## config.mk

```make
export PLATFORM = asap7
export DESIGN_NAME = wave_capture
export DESIGN_NICKNAME = d
export VERILOG_FILES = /design/src/rtl/wave_capture.sv
export SDC_FILE = /design/constraint.sdc
export NUM_CORES = 1
export LEC_CHECK = 0
export ABC_CLOCK_PERIOD_IN_PS = 685
export BUFFER_PORTS_ARGS = -buffer_cell BUFx2_ASAP7_75t_R
export CORE_UTILIZATION = 56
export CORNER = TC
export CTS_CLUSTER_DIAMETER = 15
export DETAILED_ROUTE_END_ITERATION = 8
export GPL_TIMING_DRIVEN = 0
export PLACE_DENSITY = 0.82
export SETUP_SLACK_MARGIN = 2.0
export SYNTH_ARGS = -nofsm -noshare
export SYNTH_HDL_FRONTEND = slang
export SYNTH_SLANG_ARGS = --single-unit
```

## constraint.sdc

```tcl
# times in ps, capacitances in fF
create_clock -name clk -period 685 [get_ports clk]
set_input_delay 137 -clock clk [delete_from_list [all_inputs] [get_ports clk]]
set_output_delay 137 -clock clk [all_outputs]
set_load 2 [all_outputs]
```

## src/rtl/wave_capture.sv

```systemverilog
// wave_capture: arms on a positive zero crossing, captures 2**ADDR_W offset-binary samples into the
// RAM half the display is not reading, then waits for display idle to swap halves and re-arm.
module wave_capture #(
    parameter int ADDR_W = 8
) (
    input  logic              clk,
    input  logic              reset,
    input  logic              new_sample_ready,
    input  logic [15:0]       new_sample_in,
    input  logic              wave_display_idle,
    output logic [ADDR_W:0]   write_address,
    output logic              write_enable,
    output logic [7:0]        write_sample,
    output logic              read_index
);
    localparam logic [1:0] ARMED = 2'd0, ACTIVE = 2'd1, WAIT = 2'd2;
    logic [1:0]        state_q, state_d;
    logic [ADDR_W-1:0] count_q, count_d;
    logic [15:0]       prev_q, prev_d;
    logic              ri_q, ri_d, we_q, we_d, crossing, wr;
    logic [ADDR_W:0]   addr_q, addr_d;
    logic [7:0]        data_q, data_d;
    always_comb begin
        crossing = new_sample_ready & prev_q[15] & ~new_sample_in[15];
        wr       = (state_q == ARMED) ? crossing : (state_q == ACTIVE) & new_sample_ready;
        prev_d   = new_sample_ready ? new_sample_in : prev_q;
        we_d     = wr;
        // count is 0 whenever ARMED (reset or wrap), so the crossing sample lands at index 0
        addr_d   = wr ? {~ri_q, count_q} : addr_q;
        data_d   = wr ? {~new_sample_in[15], new_sample_in[14:8]} : data_q;
        count_d  = wr ? count_q + 1'b1 : count_q;
        ri_d     = ri_q ^ ((state_q == WAIT) & wave_display_idle);
        state_d  = (state_q == ARMED && crossing)          ? ACTIVE :
                   (state_q == ACTIVE && wr && &count_q)   ? WAIT   :
                   (state_q == WAIT && wave_display_idle)  ? ARMED  :
                   (state_q == 2'd3)                       ? ARMED  : state_q;
    end
    always_ff @(posedge clk) begin
        if (!reset) begin
            state_q <= ARMED;
            count_q <= '0;
            prev_q  <= '0;
            ri_q    <= 1'b0;
            we_q    <= 1'b0;
            addr_q  <= '0;
            data_q  <= '0;
        end else begin
            state_q <= state_d;
            count_q <= count_d;
            prev_q  <= prev_d;
            ri_q    <= ri_d;
            we_q    <= we_d;
            addr_q  <= addr_d;
            data_q  <= data_d;
        end
    end
    assign write_address = addr_q;
    assign write_enable  = we_q;
    assign write_sample  = data_q;
    assign read_index    = ri_q;
endmodule
```

==> run_results.csv, run 1 <==
group,metric,value,unit
sta,tns,0,ps
critical_path,reg2reg_slack,432,ps
sta,fmax,3.50,GHz
route,drt_iter0_drc,19,
sta,slew_viol_final,0,
global_routing,grt_usage,0.0697,
finish,nFillCells,155,
sta,setup_viol,0,
sta,fin_crit_sh,0.418,
finish,multi_input_area,7.67,µm²
clocking,holdBufCountCts,0,
route,wl_per_cell,1.49,µm
power,leakagePower,20.5,nW
clocking,clock_sinks,30,
critical_path,critPathArrivalTime,149,ps
finish,nets,193,
critical_path,cp_cell_sequence,"INVx1 > BUFx2",
global_routing,first_global_vias,1261,
floorplanning,die_x,7.69,µm
critical_path,crit_slowest_cell,"DFFHQNx1",
global_routing,grt.overflow.total,0,
clocking,numCtsBuffers,5,
route,drt-pass1-iter-count,2,
yosys,synth_compound_area_frac,0.152,
yosys,synth.top_cell.area_share,0.483,
floorplanning,io_pins,39,
yosys,syn_avg_cell_area,0.132,µm²
finish,seq_area,8.75,µm²
critical_path,start_kind,"flop",
placement,dp_hpwl,240,µm
critical_path,crit_fanout,3,
floorplanning,std_cell_rows,20,
run,drv_cap,0,
yosys,synth_area_leader_cell,"DFFHQNx1",
route,remaining_drc_errors,0,
floorplanning,die_h,7.69,µm
clocking,insertion_delay,51,ps
yosys,ys_warn_count,1,
yosys,synthDistinctLibCells,21,
critical_path,cpPeakStageDelay,64,ps
floorplanning,coreArea,30.3,µm²
yosys,syn_inst,137,
sta,final.setup_skew,4.22,ps
route,drt_wl_total,319,µm
clocking,clockRootBuffer,"BUFx2",
clocking,cts_resized,0,
clocking,cts_tree,"done",
floorplanning,die_area,59.1,µm²
route,route.antenna.remaining_nets,0,
placement,port_buffers,29,
yosys,syn_nets,157,
clocking,cts_setup_buffers,0,
sta,tightestPinTransition,59.0,ps
sta,fin_crit,286,ps
yosys,synth-adder-area-share,0,
floorplanning,initial_core_util,0.597,
critical_path,end_kind,"output pin",
yosys,synth-xor-area-share,0.0354,
finish,drive_gt1_frac,0.443,
clocking,path_clk_slew,28,ps
worst_hold_path,min_path_type,"flop to flop",
yosys,synth.area.top_cells,"DFFHQNx1, OA211x2, OR3x1",
sta,hold_viol_final,0,
yosys,seq_area_frac_synth,0.483,
clocking,clockBufferDepth,2,
sta,rsz0062_at_grt,"false",
status,outcome,"finished clean",
critical_path,cp.required,548,ps
power,total_power,0.0996,mW
finish,area_delta_synth_final,22.1,%
global_routing,grt_first_pass_wirelength,528,µm
global_routing,grt_max_degree,11,
yosys,synth_comb_area_leader,"simple AND/OR/NAND/NOR gates",
placement,place.gp.congestion,0.480,
route,vias,1329,
yosys,synthSimpleGateAreaFrac,0.236,
power,p_per_area,4510,nW/µm²
clocking,htree_levels,2,
sta,relSlewSlack,0.816,
power,ir_drop,0.00338,V
finish,antennaDiodeCount,0,
yosys,netlist_area,18.1,µm²
route,via_per_inst,6.21,
yosys,synth_seq_cells,30,
critical_path,crit_type,"flop to output pin",
[cells in the mapped netlist (all sizes together)]
| master | number |
|---|---|
| NAND2 | 10 |
| AND2 | 5 |
| XOR2 | 2 |
| NOR2 | 2 |
| OAI21 | 3 |
| AND4 | 1 |
| OR4 | 4 |
| XNOR2 | 2 |
| DFFHQN | 30 |
| OR3 | 14 |
| AO21 | 1 |
| OA211 | 19 |
| OA21 | 1 |
| BUF | 7 |
| INV | 27 |
| OR5 | 2 |
| AND3 | 7 |
[flip-flops by register name, summed over array words and instances (netlist names)]
signal	cells
write_enable	1
write_address	9
state_q	2
read_index	1
prev_q	1
write_sample	8
count_q	8
[power breakdown]
group | switching [mW] | internal [mW] | total (mW)
Combinational | 0.00617 | 0.00556 | 0.0117
Sequential | 0.000883 | 0.0543 | 0.0552
Clock | 0.0174 | 0.0153 | 0.0327
Total | 0.0244 | 0.0752 | 0.0996
[cell type report]
class / count / area share
Inverter: 27 / 0.0534
Multi-Input combinational cell: 73 / 0.347
Buffer: 7 / 0.0231
Sequential cell: 30 / 0.396
Timing Repair Buffer: 29 / 0.0956
Tap cell: 40 / 0.0528
Clock buffer: 8 / 0.0323
[kinds of logic (layout without fill, tap and decap cells)]
group                  Yosys count  in the layout
flip-flops                      30             30
AND/OR/NAND/NOR                 45             45
AO/OA/AOI/OAI                   24             24
XOR/XNOR                         4              4
buffers and inverters           34             71
[per-layer routing]
| layer | GRT usage | vias up | wire [µm] |
|---|---|---|---|
| M7 | 0 | - | 0 |
| M6 | 0 | 0 | 0 |
| M5 | 0.0260 | 0 | 15 |
| M4 | 0.0353 | 18 | 36 |
| M3 | 0.132 | 78 | 148 |
| M2 | 0.150 | 705 | 119 |
| M1 | - | 528 | - |
[cells in the final DEF (no fill, tap or decap)]
cell / instances
AND2x2: 4
AND2x4: 1
AND3x1: 5
AND3x2: 2
AND4x1: 1
AO21x1: 1
BUFx2: 41
BUFx4f: 3
DFFHQNx1: 30
INVx1: 27
NAND2x1: 9
NAND2x2: 1
NOR2x1: 1
NOR2x2: 1
OA211x2: 19
OA21x2: 1
OAI21x1: 3
OR3x1: 14
OR4x1: 4
OR5x1: 2
XNOR2x2: 2
XOR2x2: 2
[per-stage QoR]
stage          setup WS (ps)  hold slack [ps]   util  std cells  cell area [µm²]
6_report                 399             65.3  0.729        214             22.1
5_1_grt                  391             67.0  0.729        214             22.1
4_1_cts                  398             64.9  0.729        214             22.1
3_5_place_dp             360             65.6  0.705        206             21.4
3_3_place_gp             359             63.4  0.705        206             21.4
2_1_floorplan            386             62.7      -        137             18.1
[worst paths after layout]
| kind | start | to | depth (start not counted) |
|---|---|---|---|
| hold reg to reg | state_q[1]$_SDFFE_PP0P_ | state_q[0]$_SDFFE_PN0P_ | 1 |
| hold / removal | state_q[1]$_SDFFE_PP0P_ | state_q[0]$_SDFFE_PN0P_ | 1 |
| setup / recovery | read_index$_SDFF_PN0_ | read_index | 2 |
| setup reg to reg | count_q[3]$_SDFFE_PN0P_ | count_q[6]$_SDFFE_PN0P_ | 4 |
[critical path: cells and delay by family, from the launching register on]
| family | cells | cell delay, ps |
|---|---|---|
| buffers and inverters | 2 | 35 |
| DFF | 1 | 64 |
Note: power is estimated with default switching activity, not from simulation.
==> run 2: changes to the inputs <==
--- a/config.mk
+++ b/config.mk
@@ -5,14 +5,15 @@
 export SDC_FILE = /design/constraint.sdc
 export NUM_CORES = 1
 export LEC_CHECK = 0
-export ABC_CLOCK_PERIOD_IN_PS = 685
+export ABC_AREA = 1
+export ABC_CLOCK_PERIOD_IN_PS = 290
 export BUFFER_PORTS_ARGS = -buffer_cell BUFx2_ASAP7_75t_R
-export CORE_UTILIZATION = 56
+export CORE_UTILIZATION = 54
 export CORNER = TC
 export CTS_CLUSTER_DIAMETER = 15
 export DETAILED_ROUTE_END_ITERATION = 8
 export GPL_TIMING_DRIVEN = 0
-export PLACE_DENSITY = 0.82
+export PLACE_DENSITY = 0.78
 export SETUP_SLACK_MARGIN = 2.0
 export SYNTH_ARGS = -nofsm -noshare
 export SYNTH_HDL_FRONTEND = slang
==> constraint.sdc (replaced) <==
# times in ps, capacitances in fF
create_clock -name clk -period 290 [get_ports clk]
set_input_delay 58 -clock clk [delete_from_list [all_inputs] [get_ports clk]]
set_output_delay 58 -clock clk [all_outputs]
set_load 2 [all_outputs]
==> run 2 against run 1 <==
Against the previous run: sequential power is 140% higher; clock power grew to 2.8 times the previous value; critical path depth is 5 higher; highest routed layer unchanged.
==> run_results.csv, run 2 <==
group,metric,value,unit
status,outcome,"finished clean",
sta,slew_viol_final,0,
worst_hold_path,hp-start,"new_sample_in[10]",
critical_path,cp_cell_sequence,"INVx2 > NAND3x2 > OAI21x1 > INVx3 > BUFx6f > OAI21x1 > AOI21x1",
critical_path,start_kind,"flop",
route,wl_per_cell,1.29,µm
yosys,syn_avg_cell_area,0.133,µm²
sta,relSlewSlack,0.800,
critical_path,crit_fanout,10,
global_routing,grt_usage,0.0636,
sta,setup_viol,0,
clocking,insertion_delay,51,ps
yosys,synth.top_cell.area_share,0.411,
power,p_seq_frac,0.516,
finish,mostFrequentLayoutCells,"BUFx2, DFFHQNx1, INVx1",
yosys,netlist_area,21.3,µm²
floorplanning,initial_core_util,0.577,
sta,fin_crit_sh,0.848,
global_routing,first_global_vias,1368,
floorplanning,io_pins,39,
route,vias,1327,
sta,tns,0,ps
critical_path,crit_top_cell,"OAI21x1",
yosys,synth-adder-area-share,0,
clocking,path_clk_slew,30,ps
route,via_per_inst,5.51,
clocking,numCtsBuffers,5,
sta,fin_crit,246,ps
placement,dp_hpwl,254,µm
critical_path,cpPeakStageDelay,77,ps
critical_path,startpoint,"state_q[0]$_SDFFE_PN0P_",
yosys,ys_warn_count,1,
clocking,clockBufferDepth,2,
worst_hold_path,min_path_type,"primary input to flop",
clocking,clock_sinks,30,
floorplanning,coreArea,36.9,µm²
yosys,syn_inst,160,
clocking,clockRootBuffer,"BUFx2",
power,switching_share,0.253,
finish,drive_gt1_frac,0.350,
finish,area_delta_synth_final,19.9,%
placement,place.gp.congestion,0.515,
power,p_sw,0.0641,mW
global_routing,grt.overflow.total,0,
finish,nets,216,
floorplanning,die_h,8.28,µm
critical_path,critPathArrivalTime,284,ps
sta,final.setup_skew,4.59,ps
sta,hold_viol_final,0,
critical_path,cp.required,328,ps
clocking,htree_levels,2,
global_routing,grt_max_degree,11,
yosys,synthSimpleGateAreaFrac,0.203,
clocking,cts_setup_buffers,0,
critical_path,end_kind,"flop",
sta,holdWs,25.1,ps
finish,largest_reg_flops,9,
power,pwr-share-clk,0.359,
yosys,synth-xor-area-share,0.0226,
yosys,syn_nets,180,
yosys,synth_seq_cells,30,
floorplanning,std_cell_rows,22,
yosys,seq_area_frac_synth,0.411,
critical_path,rr_startpoint,"state_q[0]$_SDFFE_PN0P_",
yosys,synth_commonest_cells,"DFFHQNx1, INVx1, AOI21x1",
global_routing,grt_first_pass_wirelength,550,µm
power,ir_drop,0.00321,V
yosys,synth.most_common_cell,"DFFHQNx1",
floorplanning,die_area,68.5,µm²
yosys,synth_ff_type,"DFFHQNx1",
yosys,synth_compound_area_frac,0.256,
power,p_per_area,9920,nW/µm²
floorplanning,die_x,8.28,µm
power,leakagePower,22.8,nW
finish,antennaDiodeCount,0,
clocking,holdBufCountCts,0,
route,drt-pass1-iter-count,3,
sta,tightestPinTransition,63.9,ps
clocking,cts_resized,0,
placement,port_buffers,29,
finish,final_common_cell,"BUFx2",
power,internal_power,0.189,mW
sta,fmax,4.07,GHz
route,drt_iter0_drc,30,
yosys,synthArstFlopShare,0,
power,p_comb_frac,0.125,
route,drt_wl_total,311,µm
sta,rsz0062_at_grt,"false",
critical_path,crit_slowest_cell,"DFFHQNx1",
yosys,synth_comb_area_leader,"compound AO/OA/AOI/OAI gates",
route,route.antenna.remaining_nets,0,
clocking,cts_tree,"done",
yosys,synthDistinctLibCells,25,
route,remaining_drc_errors,0,
yosys,synth.area.top_cells,"DFFHQNx1, AOI21x1, NOR2x1",
run,drv_cap,0,
critical_path,crit_type,"flop to flop",
yosys,synth_area_leader_cell,"DFFHQNx1",
-- run 2: path summary, 6_finish.rpt --
| path | slack [ps] | depth (start not counted) | endpoint |
|---|---|---|---|
| max | 44 | 7 | write_sample[6]$_SDFFE_PN0P_ |
| min reg2reg | 52 | 1 | write_sample[4]$_SDFFE_PN0P_ |
| min | 25 | 3 | write_sample[2]$_SDFFE_PN0P_ |
| max reg2reg | 44 | 7 | write_sample[6]$_SDFFE_PN0P_ |
-- run 2: worst max-delay path: cells and delay by family (launching register included) --
family	cells	cell delay, ps
and+or+nand+nor	1	22
AOI/OAI and AO/OA	3	56
buffers and inverters	3	75
DFF	1	77
-- run 2: layer usage --
metal | share of wire | GRT usage | wire [µm] | vias up
M1 | - | - | - | 571
M2 | 0.39 | 0.125 | 121 | 683
M3 | 0.49 | 0.124 | 152 | 54
M4 | 0.077 | 0.0356 | 24 | 19
M5 | 0.042 | 0.0258 | 13 | 0
M6 | 0 | 0 | 0 | 0
M7 | 0 | 0 | 0 | -
-- run 2: cell type report --
cell class                 instances  area [µm²]
fill                             213        11.4
multi-input combinational         92        10.2
sequential                        30        8.75
timing repair buffer              29        2.11
inverter                          31        1.41
tap                               44        1.28
buffer                             7       0.875
clock buffer                       7       0.773
clock inverter                     1      0.0729
-- run 2: kinds of logic (layout without fill, tap and decap cells) --
| logic type | after synthesis | in the layout |
|---|---|---|
| buffers and inverters | 38 | 75 |
| flip-flops | 30 | 30 |
| AO/OA/AOI/OAI | 46 | 46 |
| XOR/XNOR | 3 | 3 |
| AND/OR/NAND/NOR | 43 | 43 |
-- run 2: metrics by stage --
stage	std cells	setup WS (ps)	utilization	power (mW)	instance area, µm²
6_report	241	44.0	0.692	0.253	25.5
5_1_grt	241	34.6	0.692	0.259	25.5
4_1_cts	241	43.9	0.692	0.254	25.5
3_5_place_dp	233	45.1	0.669	0.168	24.7
3_3_place_gp	233	48.5	0.669	0.167	24.7
2_1_floorplan	160	61.0	-	0.159	21.3
-- run 2: power groups by stage --
| stage | Sequential, mW | Combinational [mW] | Clock (mW) |
|---|---|---|---|
| 2_1_floorplan | 0.136 | 0.0231 | 0 |
| 5_1_grt | 0.131 | 0.0336 | 0.0950 |
| 4_1_cts | 0.130 | 0.0322 | 0.0918 |
| 3_5_place_dp | 0.136 | 0.0321 | 0 |
| 3_3_place_gp | 0.136 | 0.0316 | 0 |
| 6_report | 0.130 | 0.0317 | 0.0909 |
==> run 3: changes to the inputs <==
--- a/config.mk
+++ b/config.mk
@@ -6,7 +6,7 @@
 export NUM_CORES = 1
 export LEC_CHECK = 0
 export ABC_AREA = 1
-export ABC_CLOCK_PERIOD_IN_PS = 290
+export ABC_CLOCK_PERIOD_IN_PS = 250
 export BUFFER_PORTS_ARGS = -buffer_cell BUFx2_ASAP7_75t_R
 export CORE_UTILIZATION = 54
 export CORNER = TC
==> constraint.sdc (replaced) <==
# times in ps, capacitances in fF
create_clock -name clk -period 250 [get_ports clk]
set_input_delay 50 -clock clk [delete_from_list [all_inputs] [get_ports clk]]
set_output_delay 50 -clock clk [all_outputs]
set_load 2 [all_outputs]
==> run 3 against run 2 <==
Against the previous run: via count rose by 0.90%; combinational power is 16% higher; sequential share of layout area up 0.075 points; core utilization increased by 0.079 points; hold slack got worse by 8.1 ps; die area is the same; fmax rose by 3.1%; critical endpoint unchanged; register-to-register slack worse by 33 ps; clock power rose by 16%; design area grew 0.11%.
==> run_results.csv, run 3 (same netlist as run 2, synthesis figures left out) <==
group,metric,value,unit
status,outcome,"finished clean",
power,p_seq_frac,0.515,
power,p_comb_frac,0.125,
global_routing,first_global_vias,1368,
placement,port_buffers,29,
critical_path,endpoint,"write_sample[6]$_SDFFE_PN0P_",
finish,nets,216,
finish,finalNonFillerCells,241,
finish,design_area,25.5,µm²
route,route.antenna.remaining_nets,0,
route,remaining_drc_errors,0,
floorplanning,die_x,8.28,µm
critical_path,end_kind,"flop",
sta,final.setup_skew,4.45,ps
clocking,clockRootBuffer,"BUFx2",
critical_path,startpoint,"state_q[0]$_SDFFE_PN0P_",
clocking,path_clk_slew,29,ps
sta,rsz0062_at_grt,"false",
placement,dp_cells,233,
critical_path,start_kind,"flop",
critical_path,critPathArrivalTime,276,ps
clocking,clockBufferDepth,2,
clocking,insertion_delay,51,ps
critical_path,rr_startpoint,"state_q[0]$_SDFFE_PN0P_",
clocking,numCtsBuffers,5,
route,m4WireLength,24,µm
route,drt_wl_total,312,µm
clocking,cts_setup_buffers,0,
global_routing,grt_max_degree,11,
critical_path,crit_type,"flop to flop",
run,drv_cap,0,
route,m3WireLength,152,µm
finish,antennaDiodeCount,0,
power,switching_share,0.253,
worst_hold_path,hp-start,"new_sample_in[8]",
power,p_per_area,11500,nW/µm²
route,wl_per_cell,1.29,µm
power,internal_power,0.219,mW
sta,fmax,4.19,GHz
floorplanning,coreArea,36.9,µm²
floorplanning,die_area,68.5,µm²
sta,relSlewSlack,0.800,
clocking,htree_levels,2,
power,leakagePower,22.9,nW
critical_path,r2r_end,"write_sample[6]$_SDFFE_PN0P_",
route,drt-m2-wl,122,µm
route,drt_iter0_drc,30,
power,pwr-share-clk,0.359,
finish,final_common_cell,"BUFx2",
clocking,cts_tree,"done",
sta,fin_crit_sh,0.954,
sta,fin_crit,238,ps
route,highest_layer,"M5",
critical_path,worst_r2r_path_depth,7,
finish,area_delta_synth_final,20.1,%
power,p_sw,0.0745,mW
clocking,holdBufCountCts,0,
worst_hold_path,min_path_type,"primary input to flop",
placement,place.gp.congestion,0.515,
floorplanning,std_cell_rows,22,
route,via_per_inst,5.56,
placement,dpl-instance-area,24.7,µm²
sta,tns,0,ps
sta,tightestPinTransition,64.0,ps
global_routing,grt_usage,0.0636,
sta,slew_viol_final,0,
critical_path,cp.required,288,ps
route,drt-pass1-iter-count,2,
finish,drive_gt1_frac,0.360,
finish,largest_reg_flops,9,
finish,mostFrequentLayoutCells,"BUFx2, INVx1, DFFHQNx1",
route,vias,1339,
power,ir_drop,0.00373,V
global_routing,grt_first_pass_wirelength,550,µm
floorplanning,initial_core_util,0.577,
placement,dp_hpwl,254,µm
critical_path,crit_fanout,10,
floorplanning,io_pins,39,
floorplanning,die_h,8.28,µm
sta,setup_viol,0,
sta,hold_viol_final,0,
critical_path,reg2reg_slack,12,ps
global_routing,grt.overflow.total,0,
clocking,clock_sinks,30,
run 3: cell types whose count changed in the layout (fill, tap and decap cells not counted):
cell,change
DFFHQNx1,-2
DFFHQNx2,+2
run 3: metrics by stage:
| step | power [mW] | utilization | setup WS, ps | hold WS, ps |
|---|---|---|---|---|
| 2_1_floorplan | 0.184 | - | 21.0 | 51.4 |
| 3_3_place_gp | 0.194 | 0.669 | 10.8 | 52.5 |
| 3_5_place_dp | 0.195 | 0.669 | 5.12 | 53.0 |
| 4_1_cts | 0.295 | 0.692 | 3.92 | 16.4 |
| 5_1_grt | 0.301 | 0.692 | 3.85 | 13.4 |
| 6_report | 0.294 | 0.692 | 11.5 | 16.9 |
run 3: power by group through the flow:
stage / Clock [mW] / Sequential [mW] / Combinational, mW
after floorplan: 0 / 0.157 / 0.0268
after global placement: 0 / 0.158 / 0.0367
after detailed placement: 0 / 0.158 / 0.0372
after CTS: 0.107 / 0.151 / 0.0373
after global routing: 0.110 / 0.152 / 0.0389
final: 0.105 / 0.151 / 0.0368
run 3: worst min path at each step:
stage                                        end  cells after the start
floorplan           write_sample[0]$_SDFFE_PN0P_                      1
global placement    write_sample[6]$_SDFFE_PN0P_                      1
detailed placement  write_sample[0]$_SDFFE_PN0P_                      1
CTS                 write_sample[0]$_SDFFE_PN0P_                      3
global route        write_sample[2]$_SDFFE_PN0P_                      3
finish              write_sample[0]$_SDFFE_PN0P_                      3
run 3: cell type report:
type	instances	area, µm²
fillers	213	11.3
multi-input cells	92	10.2
flip-flops and latches	30	8.78
repair buffers	29	2.11
inverters	31	1.41
well taps	44	1.28
plain buffers	7	0.875
clock buffers	7	0.773
clock inverters	1	0.0729
run 3: worst max-delay path, cell delays in order, from the launching register on:
cell and delay [ps]:
DFFHQNx2 74, INVx2 19, NAND3x2 21, OAI21x1 27, INVx3 25, BUFx6f 28, OAI21x1 13, AOI21x1 15
run 3: repair_timing:
action                                  in CTS  in global routing
endpoints found under the setup margin       0                  4
gates resized for setup                      0                  2
hold endpoints to repair                     0                  0
run 3: per-layer routing:
metal	vias to the layer above	GRT usage
M1	571	-
M2	691	0.125
M3	58	0.124
M4	19	0.0356
M5	0	0.0258
M6	0	0
M7	-	0
